<file path="config.mk">
export PLATFORM = ihp-sg13g2
export DESIGN_NAME = dsp_psum_accum
export DESIGN_NICKNAME = d
export VERILOG_FILES = /design/src/rtl/dsp_psum_accum.sv
export SDC_FILE = /design/constraint.sdc
export NUM_CORES = 2
export LEC_CHECK = 0
export ABC_AREA = 1
export BUFFER_PORTS_ARGS = -buffer_cell sg13g2_buf_2
export CORE_ASPECT_RATIO = 1.5
export CORE_MARGIN = 35
export CORE_UTILIZATION = 50
export DETAILED_ROUTE_END_ITERATION = 10
export PLACE_DENSITY = 0.69
export RECOVER_POWER = 25
export SYNTH_ARGS = -nofsm -noshare
export SYNTH_HDL_FRONTEND = slang
export SYNTH_SLANG_ARGS = --single-unit
</file>
<file path="constraint.sdc">
create_clock -name clk -period 18.3 [get_ports clk]
set_input_delay 1.83 -clock clk [delete_from_list [all_inputs] [get_ports clk]]
set_output_delay 1.83 -clock clk [all_outputs]
set_load 0.02 [all_outputs]
</file>
<file path="src/rtl/dsp_psum_accum.sv">
`default_nettype none
// +--------------------------------------------------------------------------+
// | dsp_psum_accum                                                           |
// | Frame accumulator for DSP16_16 partial sums: 4 groups of 16 x 11-bit     |
// | lanes, two-stage pipeline (lane sum, then accumulate), held result.      |
// | Optional macro DSP_PSUM_OVF_SAT_EN: saturating accumulators with sticky  |
// | per-group overflow flags (otherwise wrap and out_ovf = 0).               |
// | Revision: 1.0                                                            |
// +--------------------------------------------------------------------------+
module dsp_psum_accum #(
  parameter int LANES = 16,
  parameter int ACCW  = 24
) (
  input  logic              clk,
  input  logic              rst,
  input  logic              in_valid,
  output logic              in_ready,
  input  logic [703:0]      in_data,
  input  logic              in_last,
  input  logic [1:0]        fixpoint_op,
  output logic              out_valid,
  input  logic              out_ready,
  output logic [4*ACCW-1:0] out_data,
  output logic [7:0]        out_beats,
  output logic [3:0]        out_ovf
);

  localparam int c_lane_w = 11;
  localparam int c_grp_w  = 176;
  localparam int c_groups = 4;
  localparam int c_sum_w  = 16;

  localparam logic signed [ACCW-1:0] c_pos16 = {{(ACCW-15){1'b0}}, 15'h7FFF};
  localparam logic signed [ACCW-1:0] c_neg16 = {{(ACCW-15){1'b1}}, 15'h0000};

  typedef enum logic [1:0] {
    IDLE  = 2'd0,
    ACC   = 2'd1,
    DRAIN = 2'd2,
    HOLD  = 2'd3
  } state_t;

  state_t     r_state;
  state_t     w_state_nxt;
  logic [1:0] r_mode;
  logic       r_s1_valid;
  logic [7:0] r_beats;
  logic       w_ready;
  logic       w_accept;
  logic       w_release;
  logic       w_unsigned;

  // in_ready is forced low while rst is asserted, even though the FSM sits in IDLE
  assign w_ready    = ((r_state == IDLE) || (r_state == ACC)) && !rst;
  assign w_accept   = in_valid && w_ready;
  assign w_release  = (r_state == HOLD) && out_ready;
  // The first beat of a frame uses the live mode; later beats use the latched one
  assign w_unsigned = (r_state == IDLE) ? fixpoint_op[0] : r_mode[0];

  assign in_ready  = w_ready;
  assign out_valid = (r_state == HOLD);
  assign out_beats = r_beats;

  always_ff @(posedge clk or posedge rst) begin
    if (rst) begin
      r_state <= IDLE;
    end else begin
      r_state <= w_state_nxt;
    end
  end

  always_comb begin
    w_state_nxt = r_state;
    case (r_state)
      IDLE:    if (w_accept) w_state_nxt = in_last ? DRAIN : ACC;
      ACC:     if (w_accept && in_last) w_state_nxt = DRAIN;
      DRAIN:   w_state_nxt = HOLD;
      HOLD:    if (out_ready) w_state_nxt = IDLE;
      default: w_state_nxt = IDLE;
    endcase
  end

  always_ff @(posedge clk or posedge rst) begin
    if (rst) begin
      r_mode     <= 2'b00;
      r_s1_valid <= 1'b0;
      r_beats    <= 8'd0;
    end else begin
      r_s1_valid <= w_accept;
      if ((r_state == IDLE) && w_accept) begin
        r_mode <= fixpoint_op;
      end
      if (w_release) begin
        r_beats <= 8'd0;
      end else if (w_accept && (r_beats != 8'hFF)) begin
        r_beats <= r_beats + 8'd1;
      end
    end
  end

  for (genvar g = 0; g < c_groups; g++) begin : g_group
    logic [c_lane_w-1:0] w_lane;
    logic [c_sum_w-1:0]  w_sum;
    logic [c_sum_w-1:0]  r_s1_sum;
    logic [ACCW-1:0]     r_acc;
    logic                r_ovf;
    logic [ACCW-1:0]     w_add;
    logic [ACCW-1:0]     w_res;
    logic [ACCW-1:0]     w_nxt;
    logic                w_ovf;
    logic [ACCW-1:0]     w_field;

    // 16 lanes of 11 bits always fit a 16-bit sum in either lane mode
    always_comb begin
      w_sum  = '0;
      w_lane = '0;
      for (int l = 0; l < LANES; l++) begin
        w_lane = in_data[g*c_grp_w + l*c_lane_w +: c_lane_w];
        if (w_unsigned) begin
          w_sum = w_sum + {{(c_sum_w-c_lane_w){1'b0}}, w_lane};
        end else begin
          w_sum = w_sum + {{(c_sum_w-c_lane_w){w_lane[c_lane_w-1]}}, w_lane};
        end
      end
    end

    assign w_add = {{(ACCW-c_sum_w){r_s1_sum[c_sum_w-1]}}, r_s1_sum};
    assign w_res = r_acc + w_add;

`ifdef DSP_PSUM_OVF_SAT_EN
    assign w_ovf = (r_acc[ACCW-1] == w_add[ACCW-1]) && (w_res[ACCW-1] != r_acc[ACCW-1]);
    assign w_nxt = !w_ovf          ? w_res :
                   r_acc[ACCW-1]   ? {1'b1, {(ACCW-1){1'b0}}} :
                                     {1'b0, {(ACCW-1){1'b1}}};
`else
    assign w_ovf = 1'b0;
    assign w_nxt = w_res;
`endif

    always_ff @(posedge clk or posedge rst) begin
      if (rst) begin
        r_s1_sum <= '0;
        r_acc    <= '0;
        r_ovf    <= 1'b0;
      end else begin
        if (w_accept) begin
          r_s1_sum <= w_sum;
        end
        if (w_release) begin
          r_acc <= '0;
          r_ovf <= 1'b0;
        end else if (r_s1_valid) begin
          r_acc <= w_nxt;
          if (w_ovf) r_ovf <= 1'b1;
        end
      end
    end

    always_comb begin
      w_field = r_acc;
      if (r_mode[1]) begin
        if ($signed(r_acc) > c_pos16) begin
          w_field = c_pos16;
        end else if ($signed(r_acc) < c_neg16) begin
          w_field = c_neg16;
        end
      end
    end

    assign out_data[g*ACCW +: ACCW] = w_field;
    assign out_ovf[g]               = r_ovf;
  end

endmodule
`default_nettype wire

</file>
# Yosys cells after proc, flatten, opt, wreduce, memory -nomap -nowiden
# Index checks and enable logic that the tools add are counted.
# totals
ram_bits	0
latch_bits	0
mem_count	0
reg_bits	174
romBits	0
elab_cells	258
# classes
eq_ne	7
reduce_logical	12
multipliers	0
shifts	0
n_lt_le_gt_ge	8
n_bitwise	0
addsub	125
n_div	0
muxes	93
# op_table
operator	count
$mux 16	64
$add 16x11->16	60
$add 16x16->16	60
$mux 24	20
$add 24x24->24	4
$gt 24x16->1 const B	4
$lt 24x16->1 const B	4
$mux 8	2
$add 8x1->8 const B	1
$mux 2	4
$ne 8x8->1 const B	1
$pmux 2 s4	1
$logic_and 1x1->1	6
$eq 2x2->1 const B	2
$ne 2x1->1 const B	2
$reduce_bool 2->1	2
$reduce_and 3->1	1
$eq 2x1->1 const B	1
$logic_not 2->1	1
$mux 1	2
$ne 2x2->1 const B	1
$logic_not 1->1	1
$logic_or 1x1->1	1

# Depth between registers and ports, before layout
# depth
depth_word	33
depth_mapped	90
mapped_depth_nobuf	86

# Least setup slack after synthesis
# OpenSTA, ideal clock, no wires.
# synth_timing
path_type	input-to-reg
start	input in_data[1]
end	register g_group[0].r_s1_sum[14]
arrival_ns	7.543
cell_stages	78
setup_slack_ns	10.638
setup_time_ns	0.119
path_cell_list	inv_2 > nand2_2 > nand3_1 > buf_2 > nand3_1 > buf_4 > nand3_1 > buf_2 > nand3_1 > buf_4 > nand3_1 > buf_2 > nand3_1 > buf_4 > nand3_1 > buf_2 > nand3_1 > buf_4 > [... 42 more ...] > xnor2_1 > nand2_2 > o21ai_1 > nand2_2 > nand2_2 > nand2_2 > nand2_2 > nand3_1 > buf_4 > nand2_2 > nand2_2 > nand2_2 > nand3_1 > buf_4 > nand2_2 > nand2_2 > nand3_1 > nand2_2
# synth_between
elab_chain_cells	31
# synth_rtl
element	line	source
from (decl)	18	input logic [703:0] in_data,
$mux 16 (*)	119	if (w_unsigned) begin
$add 16x16->16 or $add 16x11->16 (tied branches)	122, 120	
$mux 16 (*)	119	
$add 16x16->16 or $add 16x11->16 (tied branches)	122, 120	
$mux 16 (*)	119	
$add 16x16->16 or $add 16x11->16 (tied branches)	122, 120	
$mux 16 (*)	119	
$add 16x16->16 or $add 16x11->16 (tied branches)	122, 120	
[... 15 more ...]	n/a	
$add 16x16->16 or $add 16x11->16 (tied branches)	122, 120	
$mux 16 (*)	119	
$add 16x16->16 or $add 16x11->16 (tied branches)	122, 120	
$mux 16 (*)	119	
$add 16x16->16 or $add 16x11->16 (tied branches)	122, 120	
$mux 16 (*)	119	
$add 16x16->16 or $add 16x11->16 (tied branches)	122, 120	
$mux 16 (*)	119	
to (signal assigned)	147	r_s1_sum <= w_sum;
to (decl)	104	logic [c_sum_w-1:0] r_s1_sum;
# Mark *: on every way between the ends. The rest lies on a longest branch, timed or not.
# A chain may end at the register's enable or synchronous reset.

# Final worst setup path
# layout_timing
start	input fixpoint_op[0]
end	register g_group[3].r_s1_sum[15]
# layout_between
elab_chain_cells	32
# layout_rtl
element	line	source
from (decl)	20	input logic [1:0] fixpoint_op,
$mux 1 (*)	58	assign w_unsigned = (r_state == IDLE) ? fixpoint_op[0] : r_mode[0];
$mux 16	119	
$add 16x16->16 or $add 16x11->16 (tied branches)	122, 120	
$mux 16	119	
$add 16x16->16 or $add 16x11->16 (tied branches)	122, 120	
$mux 16	119	
$add 16x16->16 or $add 16x11->16 (tied branches)	122, 120	
$mux 16	119	
[... 16 more ...]	n/a	
$add 16x16->16 or $add 16x11->16 (tied branches)	122, 120	
$mux 16	119	
$add 16x16->16 or $add 16x11->16 (tied branches)	122, 120	
$mux 16	119	
$add 16x16->16 or $add 16x11->16 (tied branches)	122, 120	
$mux 16	119	
$add 16x16->16 or $add 16x11->16 (tied branches)	122, 120	
$mux 16 (*)	119	
to (signal assigned)	147	
to (decl)	104	
# Marks and branches as above.

==> results.json <==
{
  "io_pins": 821,
  "grt_pass1_vias": 51900,
  "grt_pass1_wl_um": 325000,
  "finalHoldViolCount": 0,
  "whs_ns": 0.298,
  "endpoint_kind": "flip-flop",
  "final_core_util": 0.528,
  "cp_max_fo": 8,
  "n_fill_cell": 11900,
  "cts_hold_buf": 0,
  "cts_sinks": 173,
  "period_needed_ns": 8.15,
  "status": "complete, but fails checks",
  "antenna_found_initial": 5,
  "die_h_um": 596,
  "route.detailed.drc": 0,
  "max-cap-violations": 0,
  "skew_ns": 0.0347,
  "cts_buffers": 49,
  "syn_area_per_cell_um2": 9.62,
  "htree_levels": 5,
  "core-area_um2": 183000,
  "drv_fanout": 1,
  "drtIter0Drc": 2779,
  "start_kind": "input port",
  "cp_slowest_stage_delay_ns": 0.89,
  "nets": 10700,
  "slowest_stage": "o21ai_1",
  "port_buffers": 816,
  "clk_latency_ns": 0.31,
  "hold_path.class": "reg -> reg",
  "hold_depth": 2,
  "tapCellCount": 0,
  "start_util": 0.504,
  "dp_slack_ns": 9.69,
  "diodes": 0,
  "hpwl_um": 193000,
  "wl_per_cell_um": 21.3,
  "violations": "max-fanout violations",
  "ys_ff_latch": 173,
  "vias_per_cell": 5.45,
  "arrival_ns": 8.32,
  "clockBufferDepth": 3,
  "setup_violations": 0,
  "seq_area_frac_synth": 0.0920,
  "synth_cell_type_count": 36,
  "synth_cells": 9581,
  "grt_usage": 0.107,
  "rsz0062_at_grt": "false",
  "routed-via-count": 54600,
  "clkTransAtPathRegs_ns": 0.02,
  "post-route-period-util": 0.445,
  "netlist_area_um2": 92200,
  "maxSlewViolCount": 0,
  "worst_slew_pin_slew_ns": 1.19,
  "grt_max_degree": 17,
  "drive_gt1_frac": 0.231,
  "finalWorstSetupSlack_ns": 10.15,
  "num_rows": 138,
  "cts_resized": 0,
  "required_ns": 18.48,
  "syn2layout_area_growth_pct": 4.72,
  "ys_warn_count": 1,
  "ff2ff_path_depth": 62,
  "dr.pass1.iters": 5,
  "die_w_um": 421,
  "path_class": "in -> reg",
  "place_congestion": 0.616,
  "postCtsSetupBuffers": 0,
  "drt_wl_total_um": 213000,
  "final.setup.tns_ns": 0,
  "r2r_setup_slack_ns": 11.43,
  "grt-ovfl-total": 0,
  "tritoncts": "done",
  "root_buffer": "buf_16",
  "max_slew_margin": 0.527,
  "fp.dieArea_um2": 251000,
  "drtAntennaViolNets": 0,
  "cp_common_cell": "nand2_2",
  "max_freq_mhz": 123
}
## Yosys cell counts, drive strengths merged
library cell	instances	share of area
buf	556	0.067
and3	3	0.00041
xor2	142	0.022
inv	1453	0.089
nand2	3211	0.30
a22oi	2	0.00024
nor3	27	0.0027
a21o	13	0.0018
dfrbpq	173	0.092
and2	18	0.0018
o21ai	541	0.053
or2	29	0.0032
nor4	12	0.0014
nand3b	63	0.0087
nor2b	90	0.0090
a21oi	716	0.079
a221oi	2	0.00032
nand4	11	0.0013
nor2	714	0.059
nand2b	303	0.032
xnor2	536	0.084
nand3	964	0.095
mux2	1	0.00020
tielo	1	0.000079
## routing by layer
| metal | vias to the layer above | GRT usage | routed length [um] |
|---|---|---|---|
| Metal1 | 30300 | - | - |
| Metal2 | 23100 | 0.251 | 108000 |
| Metal3 | 1177 | 0.179 | 96300 |
| Metal4 | 22 | 0.00361 | 8770 |
| Metal5 | - | 0 | 155 |
## per-stage QoR
| stage | cell area (um2) | std cells |
|---|---|---|
| after floorplan | 92200 | 9584 |
| after global placement | 94200 | 9957 |
| after detailed placement | 94200 | 9957 |
| after CTS | 96500 | 10000 |
| after global routing | 96500 | 10000 |
| final | 96500 | 10000 |
## logic make-up (layout without fill, tap and decap cells)
logic type	count (synthesis)	in the layout	share of synthesized area
AO/OA/AOI/OAI	1274	1274	0.135
XOR/XNOR	678	678	0.107
buffers and inverters	2009	2444	0.156
flip-flops	173	173	0.0920
multiplexers	1	1	0.000197
other	1	4	0.0000788
AND/OR/NAND/NOR	5445	5445	0.511
## flip-flops by register name, indices dropped and copies added (netlist names)
name,count
out_beats,8
g_group.r_acc,96
r_mode,2
r_state,2
g_group.r_s1_sum,64
r_s1_valid,1
## cell usage in the layout (no fill, tap or decap), types with 4 or more instances in the layout
cell type / count
nor4_1: 12
xnor2_1: 536
dfrbpq_1: 173
nand2b_1: 272
nor2b_1: 86
a21oi_2: 146
a21oi_1: 570
buf_1: 125
nor2b_2: 4
or2_2: 16
nand3_1: 964
nand3b_1: 63
inv_2: 52
buf_2: 804
tielo: 4
and2_1: 18
nor2_2: 64
nand2b_2: 31
xor2_1: 142
nand2_1: 2096
nor2_1: 650
inv_1: 1382
nor3_1: 27
nand2_2: 1115
buf_16: 49
inv_4: 32
o21ai_1: 541
nand4_1: 11
or2_1: 13
a21o_1: 13
## worst paths after layout
kind / startpoint / end
worst max-delay path: fixpoint_op[0] / g_group[3].r_s1_sum[15]$_DFFE_PP0P_
worst min-delay path: g_group[3].r_acc[0]$_DFFE_PP0P_ / g_group[3].r_acc[0]$_DFFE_PP0P_
worst max register to register: r_state[1]$_DFFE_PP0P_ / g_group[3].r_s1_sum[15]$_DFFE_PP0P_
worst min register to register: g_group[3].r_acc[0]$_DFFE_PP0P_ / g_group[3].r_acc[0]$_DFFE_PP0P_
max in group asynchronous: rst / g_group[3].r_s1_sum[14]$_DFFE_PP0P_
min in group asynchronous: rst / g_group[3].r_acc[0]$_DFFE_PP0P_
## final cells by class
| type | instances | area, um2 | share of cell area |
|---|---|---|---|
| Inverter | 1453 | 8180 | 0.0847 |
| Tie cell | 4 | 29.0 | 0.000301 |
| Sequential cell | 173 | 8480 | 0.0878 |
| Clock buffer | 49 | 2220 | 0.0230 |
| Multi-Input combinational cell | 7398 | 69300 | 0.718 |
| Timing Repair Buffer | 929 | 8200 | 0.0850 |
| Clock inverter | 13 | 70.8 | 0.000733 |
## critical path, delay by kind of cell
family                 cells  cell delay [ns]
AND/OR/NAND/NOR           50             3.91
AO/OA/AOI/OAI              4             1.18
buffers and inverters      5             0.87
XOR/XNOR                   3             0.50
Power is not shown: default switching activity piles up to over one toggle a cycle in this logic, so the estimate is an artifact.
